### src/rtl/regfile_wb_sched_pkg.sv
// Shared definitions for the register-file write-back scheduler.
//   REG_ADDR_W / XLEN / NUM_REGS : register-file geometry
//   CNT_W                        : width of the starvation counter
//   sched_state_t                : starvation FSM state encoding
package regfile_wb_sched_pkg;

    localparam int unsigned REG_ADDR_W = 5;
    localparam int unsigned XLEN       = 32;
    localparam int unsigned NUM_REGS   = 32;
    localparam int unsigned CNT_W      = 4;

    typedef enum logic [1:0] {
        IDLE  = 2'd0,
        WAIT  = 2'd1,
        FORCE = 2'd2
    } sched_state_t;

endpackage

### src/rtl/regfile_scoreboard.sv
// Per-register pending-result scoreboard for long-latency writes.
//   clk, rst          : clock, synchronous active-high reset
//   set_en, set_addr  : mark a register as pending
//   clr_en, clr_addr  : retire a pending register (set wins on collision)
//   rd*_addr, rd*_busy: three combinational read ports
// Bit 0 is held at 0 so x0 never reads busy and marks of x0 vanish.
module regfile_scoreboard
    import regfile_wb_sched_pkg::*;
(
    input  logic                  clk,
    input  logic                  rst,
    input  logic                  set_en,
    input  logic [REG_ADDR_W-1:0] set_addr,
    input  logic                  clr_en,
    input  logic [REG_ADDR_W-1:0] clr_addr,
    input  logic [REG_ADDR_W-1:0] rd0_addr,
    input  logic [REG_ADDR_W-1:0] rd1_addr,
    input  logic [REG_ADDR_W-1:0] rd2_addr,
    output logic                  rd0_busy,
    output logic                  rd1_busy,
    output logic                  rd2_busy
);

    logic [NUM_REGS-1:0] busy_q;
    logic [NUM_REGS-1:0] busy_d;

    always_comb begin
        busy_d = busy_q;
        if (clr_en) busy_d[clr_addr] = 1'b0;
        // set applied after clear so a same-edge mark keeps the bit high
        if (set_en) busy_d[set_addr] = 1'b1;
        busy_d[0] = 1'b0;
    end

    always_ff @(posedge clk) begin
        if (rst) busy_q <= '0;
        else     busy_q <= busy_d;
    end

    assign rd0_busy = busy_q[rd0_addr];
    assign rd1_busy = busy_q[rd1_addr];
    assign rd2_busy = busy_q[rd2_addr];

endmodule

### src/rtl/regfile_wb_sched.sv
// Write-back scheduler for the single register-file write port.
//   A (a_*)      : pipeline writeback, fixed priority, never stalled
//   B (b_*)      : long-latency result, valid/ready, b_ready = !a_valid
//   mark_*       : issue of a long-latency op, sets its rd pending
//   chk_*/ *_busy: hazard checks against the pending scoreboard
//   rd_*_out     : registered write port, one cycle after accept
//   freeze_out   : registered, high in FORCE to let B through
//
// state | meaning
// ------+-----------------------------------------------------------
// IDLE  | B not being starved
// WAIT  | B has lost arbitration cnt consecutive cycles
// FORCE | pipeline frozen until B is accepted
module regfile_wb_sched
    import regfile_wb_sched_pkg::*;
#(
    parameter int unsigned STARVE_MAX = 4
) (
    input  logic                  clk,
    input  logic                  rst,
    input  logic                  a_valid,
    input  logic [REG_ADDR_W-1:0] a_addr,
    input  logic [XLEN-1:0]       a_data,
    input  logic                  b_valid,
    output logic                  b_ready,
    input  logic [REG_ADDR_W-1:0] b_addr,
    input  logic [XLEN-1:0]       b_data,
    input  logic                  mark_valid,
    input  logic [REG_ADDR_W-1:0] mark_addr,
    input  logic [REG_ADDR_W-1:0] chk_rs1_addr,
    input  logic [REG_ADDR_W-1:0] chk_rs2_addr,
    input  logic [REG_ADDR_W-1:0] chk_rd_addr,
    output logic                  rs1_busy,
    output logic                  rs2_busy,
    output logic                  rd_busy,
    output logic                  rd_we_out,
    output logic [REG_ADDR_W-1:0] rd_addr_out,
    output logic [XLEN-1:0]       rd_data_out,
    output logic                  freeze_out
);

    localparam logic [CNT_W-1:0] CNT_LAST = CNT_W'(STARVE_MAX - 1);

    sched_state_t          state_q, state_d;
    logic [CNT_W-1:0]      cnt_q, cnt_d;
    logic                  we_q, we_d;
    logic [REG_ADDR_W-1:0] addr_q, addr_d;
    logic [XLEN-1:0]       data_q, data_d;
    logic                  freeze_q, freeze_d;
    logic                  accept_b;

    assign b_ready  = !a_valid;
    assign accept_b = b_valid && !a_valid;

    always_comb begin
        we_d   = 1'b0;
        addr_d = addr_q;
        data_d = data_q;
        if (a_valid) begin
            addr_d = a_addr;
            data_d = a_data;
            we_d   = (a_addr != '0);
        end else if (b_valid) begin
            addr_d = b_addr;
            data_d = b_data;
            we_d   = (b_addr != '0);
        end
    end

    always_comb begin
        state_d = state_q;
        cnt_d   = cnt_q;
        case (state_q)
            IDLE: begin
                if (b_valid && a_valid) begin
                    state_d = WAIT;
                    cnt_d   = CNT_W'(1);
                end
            end
            WAIT: begin
                // a dropped b_valid is a protocol violation; just recover
                if (accept_b || !b_valid) begin
                    state_d = IDLE;
                    cnt_d   = '0;
                end else begin
                    cnt_d = cnt_q + CNT_W'(1);
                    if (cnt_q == CNT_LAST) state_d = FORCE;
                end
            end
            FORCE: begin
                if (accept_b || !b_valid) begin
                    state_d = IDLE;
                    cnt_d   = '0;
                end
            end
            default: begin
                state_d = IDLE;
                cnt_d   = '0;
            end
        endcase
        freeze_d = (state_d == FORCE);
    end

    always_ff @(posedge clk) begin
        if (rst) begin
            state_q  <= IDLE;
            cnt_q    <= '0;
            we_q     <= 1'b0;
            addr_q   <= '0;
            data_q   <= '0;
            freeze_q <= 1'b0;
        end else begin
            state_q  <= state_d;
            cnt_q    <= cnt_d;
            we_q     <= we_d;
            addr_q   <= addr_d;
            data_q   <= data_d;
            freeze_q <= freeze_d;
        end
    end

    assign rd_we_out   = we_q;
    assign rd_addr_out = addr_q;
    assign rd_data_out = data_q;
    assign freeze_out  = freeze_q;

    // cleared at the edge that loads the write port, so the bit reads idle
    // in the write cycle and relies on the register file's bypass
    regfile_scoreboard u_scoreboard (
        .clk      (clk),
        .rst      (rst),
        .set_en   (mark_valid),
        .set_addr (mark_addr),
        .clr_en   (accept_b),
        .clr_addr (b_addr),
        .rd0_addr (chk_rs1_addr),
        .rd1_addr (chk_rs2_addr),
        .rd2_addr (chk_rd_addr),
        .rd0_busy (rs1_busy),
        .rd1_busy (rs2_busy),
        .rd2_busy (rd_busy)
    );

endmodule

### config.mk
export PLATFORM = ihp-sg13g2
export DESIGN_NAME = regfile_wb_sched
export DESIGN_NICKNAME = d
export VERILOG_FILES = /design/src/rtl/regfile_wb_sched_pkg.sv /design/src/rtl/regfile_scoreboard.sv /design/src/rtl/regfile_wb_sched.sv
export SDC_FILE = /design/constraint.sdc
export NUM_CORES = 1
export LEC_CHECK = 0
export BUFFER_PORTS_ARGS = -buffer_cell sg13g2_buf_2
export CELL_PAD_IN_SITES_DETAIL_PLACEMENT = 1
export CELL_PAD_IN_SITES_GLOBAL_PLACEMENT = 1
export CORE_MARGIN = 20
export CORE_UTILIZATION = 40
export DETAILED_ROUTE_END_ITERATION = 10
export PLACE_DENSITY = 0.78
export RECOVER_POWER = 50
export SLEW_MARGIN = 5
export SYNTH_ARGS = -nofsm -noshare
export SYNTH_HDL_FRONTEND = slang
export SYNTH_HIERARCHICAL = 1
export SYNTH_SLANG_ARGS = --single-unit
export TNS_END_PERCENT = 20
### constraint.sdc
create_clock -name clk -period 1.45 [get_ports clk]
set_clock_uncertainty 0.15 [all_clocks]
set_input_delay 0.0725 -clock clk [delete_from_list [all_inputs] [get_ports clk]]
set_output_delay 0.0725 -clock clk [all_outputs]
set_load 0.05 [all_outputs]
# Yosys cells after proc, flatten, opt, wreduce, memory -nomap -nowiden
# Cells that the tools add are included.
# op_classes
add_sub_neg	1
n_mul	0
div	0
n_lt_le_gt_ge	7
eq_ne	6
shift	0
muxes	27
n_bitwise	3
reduce_logical	12
# op_table
op	count
$mux 32	4
$and 32x32->32	1
$not 32->32	1
$or 32x32->32	1
$lt 5x6->1 const B	5
$bmux 1 s5	3
$mux 4	3
$pmux 4 s3	1
$demux 1 s5	2
$ge 5x1->1 const B	2
$mux 5	2
$reduce_bool 5->1	2
$mux 2	4
$mux 1	7
$pmux 2 s3	1
$add 4x1->4 const B	1
$eq 2x2->1 const B	2
$eq 4x2->1 const B	1
$logic_and 1x1->1	4
$ne 2x2->1 const B	2
$eq 2x1->1 const B	1
$logic_not 1->1	2
$logic_not 2->1	1
$reduce_and 2->1	1
2 further kinds	2
# word_totals
reg_bits	77
latch_bits	0
ramBits	0
mem_bits_ro	0
input_bits	99
wordCells	64
memories	0

# Depth between registers and ports, before layout
# Gate-level depths: netlist of the first run.
# depth
word_depth	9
mapped_depth	8
ltp_nobuf	5

# Cells and area by module
# Netlist of the first run, hierarchy kept.
# modules_own_cells
mod	n_inst	cells_per_inst	area_each_um2
regfile_wb_sched	1	251	4285.6
regfile_scoreboard	1	240	4174.9

# Least setup slack after synthesis of the first run
# No wires, ideal clock.
# synth_path
kind	reg-to-output
startpoint	reg u_scoreboard.busy_q[31]
endpoint	out rs1_busy
t_arrival_ns	1.036
required_ns	1.228
path_slack_ns	0.192
path_stages_with_launch	5
path_buffers	0
path_cell_list	dfrbpq_1 > mux4_1 > nand4_1 > and4_1 > nand4_1
# synth_via
elab_chain_cells	2
# synth_rtl
item	line	source
start, declared	regfile_scoreboard.sv:24	logic [NUM_REGS-1:0] busy_q;
start signal, assigned	regfile_scoreboard.sv:37	else busy_q <= busy_d;
$bmux 1 s5	regfile_scoreboard.sv:40	assign rd0_busy = busy_q[rd0_addr];
$mux 1 (implied by the code)	regfile_scoreboard.sv:40	
end, declared	regfile_wb_sched.sv:33	output logic rs1_busy,
# Every way passes these cells. The select of a mux whose other input is x is not followed.

# Worst setup path in the final report of the first run
# layout_path
startpoint	reg u_scoreboard.busy_q[18]
endpoint	out rs2_busy
# layout_via
elab_chain_cells	2
# layout_rtl
item	line	source
$bmux 1 s5	regfile_scoreboard.sv:41	assign rd1_busy = busy_q[rd1_addr];
$mux 1 (implied by the code)	regfile_scoreboard.sv:41	
end, declared	regfile_wb_sched.sv:34	output logic rs2_busy,
# Every way passes these cells. The select of a mux whose other input is x is not followed.

==> qor.csv, run 1 <==
metric,value,unit
clkPwrFrac,38.3,%
dr.first_iter.drc_count,308,
p_int,4968,uW
clock-sinks,75,
drv_slew,0,
violations,fanout limit,
yosys_warnings,4,
pre_cts_slack,0.1634,ns
synthDistinctLibCells,32,
grt.total_usage,10.66,%
drive_gt1_share,16.79,%
avgSynthCellArea,17.23,um2
clockRootBuffer,buf_8,
ant_nets,0,
rsz0062_at_grt,yes,
drv_cap,0,
antenna_found_initial,0,
netSwitchingFraction,18.95,%
max_freq,0.7065,GHz
crit_path_end_kind,output port,
metal2_length,15250,um
area_growth_syn_to_layout,45.68,%
seqPwrFrac,47.9,%
fin_setup_tns,0,ns
layout_commonest_cell,nand2_1,
path_max_fanout,4,
cts_buffers,17,
dieWidth,185.4,um
num_antenna_cells,0,
dieArea,34390,um2
grt_start_max_net_pins,17,
cts_tree,built,
start_util,41.73,%
worstSkewPairLatency,0.29,ns
finalHoldViolCount,0,
critPathArrivalTime,1.19,ns
port_buffers,141,
grt_overflow,0,
status,"finished, violations left",
first_global_vias,5303,
dr.pass1.iters,5,
clk_pin_slew,0.03,ns
max-vdd-ir-drop,6.094,mV
wl_metal3,10900,um
leakage,0.4988,uW
p_switching,1162,uW
std_cell_rows,37,
h-tree-depth,4,
nets,918,
final_cell_mix,"109 x nand2_1, 98 x buf_2, 86 x dlygate4sd3_1",
worst_slew_pin_slew,0.6620,ns
crit_path_start_kind,flip-flop,
post-route-min-period,1.415,ns
globalplace.congestion,0.6188,
clockBufferDepth,2,
vias,5052,
dp_cells,713,
ys_seq_area_share,43.43,%
cp.required,1.23,ns
synthCells,491,
num-fill-cells,1344,
die_y,185.4,um
dr.max_layer_used,Metal4,
grt_pass1_wl,40330,um
avgViaCountPerCell,6.146,
io_pins,142,
synth_area,8461,um2
hold_path_class,input port to flip-flop,
power_density,497.4,nW/um2
p_comb_share,13.8,%
setup_viol,0,
drc_errors,0,
slew_headroom,73.60,%
wl_metal4,1223,um
taps,0,
core_area,20270,um2
finalWorstSetupSlack,0.03452,ns
totalWireLength,27380,um
routedWlPerCell,33.31,um
hpwlAfterDp,18570,um
synth_seq_cells,75,
drv_fanout,1,
totalPowerFinal,6130,uW
finalNonFillerCells,822,
min_period_over_period,97.62,%
crit_type,flip-flop to output port,
## layer usage
layer | GRT usage (%) | vias to the layer above
Metal5 | 0 | -
Metal4 | 0.8953 | 0
Metal3 | 14.96 | 153
Metal2 | 28.47 | 2492
Metal1 | - | 2407
## timing repair
item | CTS | global route
hold buffers | 87 | 0
pin swaps | 0 | 3
gates resized for setup | 2 | 21
hold endpoints to repair | 69 | 0
setup endpoints to repair | 2 | 6
setup buffers | 0 | 0
## per-stage QoR
| step | utilization (%) | area [um2] | hold slack [ns] |
|---|---|---|---|
| final | 60.79 | 12330 | 0.03233 |
| after detailed placement | 50.08 | 10150 | 0.08465 |
| after global placement | 50.08 | 10150 | 0.08524 |
| after floorplan | - | 8990 | -0.02478 |
| after global routing | 60.79 | 12330 | 0.04393 |
| after CTS | 60.97 | 12360 | 0.01144 |
## cells by family after synthesis
group	Yosys count	share of synthesized area [%]
and+or+nand+nor	184	18.49
AOI/OAI and AO/OA	117	12.89
DFF	75	43.43
muxes	68	19.30
buffers and inverters	45	5.726
other	2	0.1716
## area by class of cell
type	instances	area [um2]	area share (%)
multi-input combinational	369	4280	34.73
inverter	11	59.88	0.4858
tie	75	544.3	4.416
timing repair buffer	270	2963	24.04
sequential	75	3701	30.03
clock inverter	5	27.22	0.2208
clock buffer	17	749.3	6.080
## worst paths after layout
| kind | from | endpoint | slack [ns] | depth (start not counted) |
|---|---|---|---|---|
| worst max-delay path | u_scoreboard/busy_q[18] | rs2_busy | 0.03 | 5 |
| worst min-delay path | b_addr[3] | rd_addr_out[3] | 0.03 | 4 |
| worst max register to register | rd_data_out[11] | rd_data_out[11] | 0.25 | 4 |
| worst min register to register | cnt_q[3] | cnt_q[3] | 0.19 | 2 |
## Yosys cell counts
cell | count | area [um2]
nor2_2 | 1 | 10.89
a21o_1 | 1 | 12.70
mux2_1 | 48 | 870.9
dfrbpq_1 | 75 | 3674
and4_1 | 1 | 14.52
nand2b_2 | 1 | 14.52
nor2b_1 | 14 | 127.0
buf_16 | 1 | 45.36
or4_1 | 4 | 58.06
tiehi | 2 | 14.52
nor2_1 | 9 | 65.32
nand2_2 | 1 | 10.89
mux4_1 | 20 | 762.0
buf_4 | 4 | 58.06
buf_8 | 6 | 141.5
nand4_1 | 7 | 76.20
nand2_1 | 109 | 791.1
nand3_1 | 7 | 63.50
and2_1 | 5 | 45.36
nor4_1 | 1 | 10.89
a221oi_1 | 4 | 58.06
o21ai_1 | 36 | 326.6
nor3_2 | 2 | 32.66
nand3b_1 | 8 | 101.6
nor3_1 | 7 | 63.50
and3_1 | 4 | 50.80
a21oi_1 | 74 | 671.3
buf_2 | 7 | 63.50
inv_1 | 11 | 59.88
nand2b_1 | 3 | 27.22
a22oi_1 | 2 | 21.70
buf_1 | 16 | 116.1
## critical path, stage by stage, from the launching register on
cell and delay, ns:
dfrbpq_2 0.21, mux4_1 0.24, a22oi_1 0.10, a21o_1 0.12, nand3_1 0.11, buf_8 0.12
## state kept, by name, indices dropped and copies added (netlist names)
signal               count
cnt_q                    4
u_scoreboard/busy_q     31
rd_data_out             32
rd_addr_out              5
rd_we_out                1
state_q                  2
## power groups by stage
stage | combinational [uW] | sequential, uW | clock (uW)
after global routing | 896 | 2940 | 2470
after global placement | 649 | 2950 | 0
after CTS | 820 | 2930 | 2370
after floorplan | 341 | 3050 | 0
after detailed placement | 665 | 2950 | 0
final | 846 | 2930 | 2350
No activity file was read; power rests on OpenSTA's default activity.
==> run 2, diff against run 1 <==
==> constraint.sdc (replaced) <==
create_clock -name clk -period 1.5 [get_ports clk]
set_clock_uncertainty 0.15 [all_clocks]
set_input_delay 0.075 -clock clk [delete_from_list [all_inputs] [get_ports clk]]
set_output_delay 0.075 -clock clk [all_outputs]
set_load 0.05 [all_outputs]
==> qor.csv, run 2 (synthesis gave the netlist of run 1 again) <==
metric,value,unit
clockRootBuffer,buf_8,
critPathArrivalTime,1.50,ns
wl_metal4,1400,um
p_switching,1159,uW
drc_errors,0,
leakage,0.5009,uW
h-tree-depth,4,
vias,5127,
cp.required,1.52,ns
hold_path_class,input port to flip-flop,
totalWireLength,28390,um
routedWlPerCell,34.45,um
first_global_vias,5370,
worst_slew_pin_slew,0.3473,ns
grt_overflow,0,
dieArea,34390,um2
rsz0062_at_grt,yes,
crit_top_cell,dlygate4sd3_1,
io_pins,142,
final_cell_mix,"110 x nand2_1, 99 x buf_2, 90 x dlygate4sd3_1",
area_growth_syn_to_layout,45.85,%
largest_reg_flops,32,
final_core_util,60.86,%
dr.first_iter.drc_count,335,
core_area,20270,um2
seqPwrFrac,47.6,%
clock-sinks,75,
drv_cap,0,
ant_nets,0,
hpwlAfterDp,18930,um
power_density,483.2,nW/um2
cts_tree,built,
grt_pass1_wl,42730,um
clockBufferDepth,2,
p_int,4803,uW
worstSkewPairLatency,0.30,ns
num_antenna_cells,0,
critPathBufInv,4,
crit_path_start_kind,input port,
critPathSlowestCell,dlygate4sd3_1,
antenna_found_initial,0,
path_max_fanout,1,
wl_metal3,11140,um
finalHoldViolCount,0,
drive_gt1_share,15.90,%
violations,fanout limit,
layout_commonest_cell,nand2_1,
crit_chain,dlygate4sd3_1 > buf_2 > nand2_1 > dlygate4sd3_1 > a21oi_1 > dlygate4sd3_1,
dp_cells,710,
fin_setup_tns,0,ns
std_cell_rows,37,
setup_viol,0,
max_stage_delay,0.42,ns
crit_path_end_kind,flip-flop,
drv_fanout,1,
die_y,185.4,um
status,"finished, violations left",
drv_slew,0,
post-route-min-period,1.480,ns
clkPwrFrac,38.6,%
dr.pass1.iters,4,
grt.total_usage,11.29,%
nets,920,
netSwitchingFraction,19.44,%
taps,0,
dieWidth,185.4,um
max_freq,0.6756,GHz
clk_pin_slew,0.03,ns
p_comb_share,13.8,%
path_delay_family,buffers and inverters,
slew_headroom,86.15,%
start_util,41.73,%
crit_type,input port to flip-flop,
hold_slack,0.02660,ns
num-fill-cells,1326,
min_period_over_period,98.68,%
grt_start_max_net_pins,17,
port_buffers,141,
metal2_length,15830,um
globalplace.congestion,0.6124,
avgViaCountPerCell,6.222,
cts_buffers,17,
finalNonFillerCells,824,
max-vdd-ir-drop,19.58,mV
[run 2: path summary, 6_finish.rpt]
kind	depth (start not counted)	startpoint	endpoint	slack [ns]
hold reg to reg	2	cnt_q[3]	cnt_q[3]	0.19
hold / removal	4	b_addr[2]	u_scoreboard/busy_q[31]	0.03
setup / recovery	6	a_data[9]	rd_data_out[9]	0.02
setup reg to reg	4	cnt_q[0]	state_q[1]	0.25
[run 2: layer usage]
layer   vias up  share of wire, %  track usage (%)
Metal4        6               4.9           0.5530
Metal1     2413                 -                -
Metal5        -             0.046                0
Metal2     2524                56            31.26
Metal3      184                39            15.29
[run 2: power by group through the flow]
stage / Clock (uW) / Sequential, uW / Combinational (uW)
2_1_floorplan: 0 / 2940 / 330
3_3_place_gp: 0 / 2850 / 628
3_5_place_dp: 0 / 2850 / 643
4_1_cts: 2310 / 2830 / 796
5_1_grt: 2410 / 2840 / 876
6_report: 2300 / 2840 / 822
[run 2: area by class of cell]
type	count	area [um2]	area share, %
sequential	75	3690	29.91
timing repair buffer	272	2985	24.19
multi-input combinational	369	4284	34.72
inverter	11	59.88	0.4852
clock buffer	17	749.3	6.073
clock inverter	5	27.22	0.2206
tie	75	544.3	4.411
[run 2: through the flow]
stage / worst slack, ns / cell area [um2] / power [uW]
after floorplan: 0.2391 / 8990 / 3274
after global placement: 0.2797 / 10130 / 3479
after detailed placement: 0.2350 / 10130 / 3497
after CTS: 0.01669 / 12380 / 5937
after global routing: -0.02926 / 12340 / 6132
final: 0.01983 / 12340 / 5963
[run 2: worst min-delay path: stages]
cell and delay, ns:
buf_2 0.08, nand3_1 0.10, o21ai_1 0.08, a21oi_1 0.07
[run 2: timing repair]
action,in CTS,in global routing
endpoints found under the setup margin,0,3
setup buffers,0,2
hold endpoints to repair,66,0
resized for setup,0,11
hold buffers,90,0
==> run 3, diff against run 2 <==
--- a/config.mk
+++ b/config.mk
@@ -5,13 +5,14 @@
 export SDC_FILE = /design/constraint.sdc
 export NUM_CORES = 1
 export LEC_CHECK = 0
+export ABC_AREA = 1
 export BUFFER_PORTS_ARGS = -buffer_cell sg13g2_buf_2
 export CELL_PAD_IN_SITES_DETAIL_PLACEMENT = 1
 export CELL_PAD_IN_SITES_GLOBAL_PLACEMENT = 1
 export CORE_MARGIN = 20
 export CORE_UTILIZATION = 40
 export DETAILED_ROUTE_END_ITERATION = 10
-export PLACE_DENSITY = 0.78
+export PLACE_DENSITY = 0.81
 export RECOVER_POWER = 50
 export SLEW_MARGIN = 5
 export SYNTH_ARGS = -nofsm -noshare
==> qor.csv, run 3 <==
metric,value,unit
worstSkewPairLatency,0.29,ns
clock-sinks,75,
clockRootBuffer,buf_8,
synth_area,8907,um2
layout_commonest_cell,nand2_1,
cts_tree,built,
crit_top_cell,dlygate4sd3_1,
leakage,0.5000,uW
critPathArrivalTime,1.48,ns
synthDistinctLibCells,27,
ys_seq_area_share,41.25,%
area_growth_syn_to_layout,42.82,%
grt_overflow,0,
dr.pass1.iters,4,
synth_top_area_share,41.25,%
avgSynthCellArea,13.12,um2
globalplace.congestion,0.5897,
r2r_start,rd_data_out[22],
first_global_vias,6140,
min_period_over_period,97.25,%
post-route-min-period,1.459,ns
yosysTopAreaCell,dfrbpq_1,
hold_path_class,input port to flip-flop,
max-vdd-ir-drop,11.00,mV
metal2_length,17350,um
finalNonFillerCells,1021,
worstHoldStart,b_addr[4],
h-tree-depth,4,
violations,fanout limit,
vias,6030,
synthFlopType,dfrbpq_1,
grt_start_max_net_pins,17,
worst_r2r_path_depth,3,
final_cell_mix,"188 x nand2_1, 102 x buf_2, 89 x dlygate4sd3_1",
antenna_found_initial,0,
routedWlPerCell,31.16,um
ant_nets,0,
core_area,21370,um2
min_to,u_scoreboard/busy_q[13],
totalWireLength,31810,um
hpwlAfterDp,21120,um
drv_cap,0,
drv_slew,0,
yosys-top-cells-area,"dfrbpq_1 41%, nand2_1 15%, nand3_1 6.9%, a221oi_1 5.7%, inv_1 5.1%",
largest_reg_flops,32,
grt_pass1_wl,47760,um
clockBufferDepth,2,
dr.first_iter.drc_count,517,
start_util,41.67,%
dieWidth,189.2,um
drv_fanout,1,
rr_endpoint,rd_data_out[22],
dp_cells,910,
drive_gt1_share,14.50,%
crit_chain,dlygate4sd3_1 > buf_2 > o21ai_1 > dlygate4sd3_1 > a21oi_1 > dlygate4sd3_1,
max_stage_delay,0.39,ns
min_path_cells,5,
crit_path_end_kind,flip-flop,
path_max_fanout,2,
rrSetupSlack,0.38,ns
synthCells,679,
wl_metal3,11700,um
setup_viol,0,
num_antenna_cells,0,
dr.max_layer_used,Metal5,
rsz0062_at_grt,yes,
crit_type,input port to flip-flop,
finalHoldViolCount,0,
clk_pin_slew,0.03,ns
crit_path_start_kind,input port,
yosysMostFrequentCell,nand2_1,
die_y,189.2,um
worst_slew_pin_slew,0.4024,ns
power_density,472.2,nW/um2
slew_headroom,83.95,%
port_buffers,141,
nets,1117,
dieArea,35800,um2
max_freq,0.6855,GHz
std_cell_rows,38,
cts_buffers,17,
wl_metal4,2683,um
pre_cts_slack,0.2259,ns
synth_seq_cells,75,
final_core_util,59.52,%
io_pins,142,
cp.required,1.52,ns
avgViaCountPerCell,5.906,
taps,0,
status,"finished, violations left",
grt.total_usage,11.91,%
yosys_warnings,4,
drc_errors,0,
synth.cells.most_frequent,"188 x nand2_1, 84 x inv_1, 75 x dfrbpq_1",
finalWorstSetupSlack,0.04120,ns
critPathSlowestCell,dlygate4sd3_1,
==> run 3: cell types whose count changed in the layout (fill, tap and decap cells not counted), moves of 20 or more <==
cell	previous run	this run
nor2_1	9	59
nand3_1	7	68
nand2_1	110	188
inv_1	16	88
a21oi_1	74	38
mux4_1	20	0
a221oi_1	4	35
mux2_1	48	0
==> run 3: how the worst max path moves through the flow <==
stage | start | to | slack (ns)
2_1_floorplan | a_valid | u_scoreboard/busy_q[31] | 0.44
3_3_place_gp | a_valid | rd_data_out[24] | 0.30
3_5_place_dp | a_valid | rd_addr_out[4] | 0.23
4_1_cts | u_scoreboard/busy_q[3] | rs2_busy | 0.03
5_1_grt | u_scoreboard/busy_q[11] | rd_busy | -0.02
6_report | a_addr[1] | rd_we_out | 0.04
==> run 3: area by class of cell <==
class / instances / area (um2)
clock buffer: 17 / 749.3
clock inverter: 5 / 27.22
fill: 1583 / 8653
inverter: 94 / 549.8
multi-input combinational: 477 / 4153
sequential: 75 / 3680
tie: 75 / 544.3
timing repair buffer: 278 / 3017
==> run 3: what timing repair did <==
item / 4_1_cts / 5_1_grt
hold endpoints to repair: 74 / 0
setup buffers: 0 / 0
gates resized for setup: 0 / 9
hold buffers: 89 / 0
endpoints found under the setup margin: 0 / 9
==> run 3: metal layers <==
metal / track usage, % / vias up
Metal5: 0 / -
Metal3: 15.25 / 304
Metal1: - / 2889
Metal4: 1.549 / 4
Metal2: 33.14 / 2833
==> run 3: cell families (layout without fill, tap and decap cells) <==
kind of cell	Yosys count	after routing	synth area share [%]
buffers and inverters	125	394	11.88
AO/OA/AOI/OAI	114	114	14.01
other	2	75	0.1630
flip-flops	75	75	41.25
AND/OR/NAND/NOR	363	363	32.70
==> run 3: power by group <==
part / internal [uW] / switching [uW] / total (uW)
logic: 361 / 486 / 847
registers: 2800 / 35.0 / 2830
clock network: 1600 / 724 / 2330
total: 4760 / 1250 / 6010
==> run 3: stage by stage <==
stage	power, uW	instance area, um2	hold WS (ns)	setup TNS [ns]
2_1_floorplan	3262	9437	-0.02228	0
5_1_grt	6171	12720	0.05348	-0.02093
3_3_place_gp	3473	10560	0.1172	0
6_report	6007	12720	0.02566	0
3_5_place_dp	3495	10560	0.1232	0
4_1_cts	5965	12790	0.01878	0
==> run 3: critical path, delay by kind of cell <==
kind,cells,cell delay (ns)
AO/OA/AOI/OAI,2,0.14
buffers and inverters,4,1.26
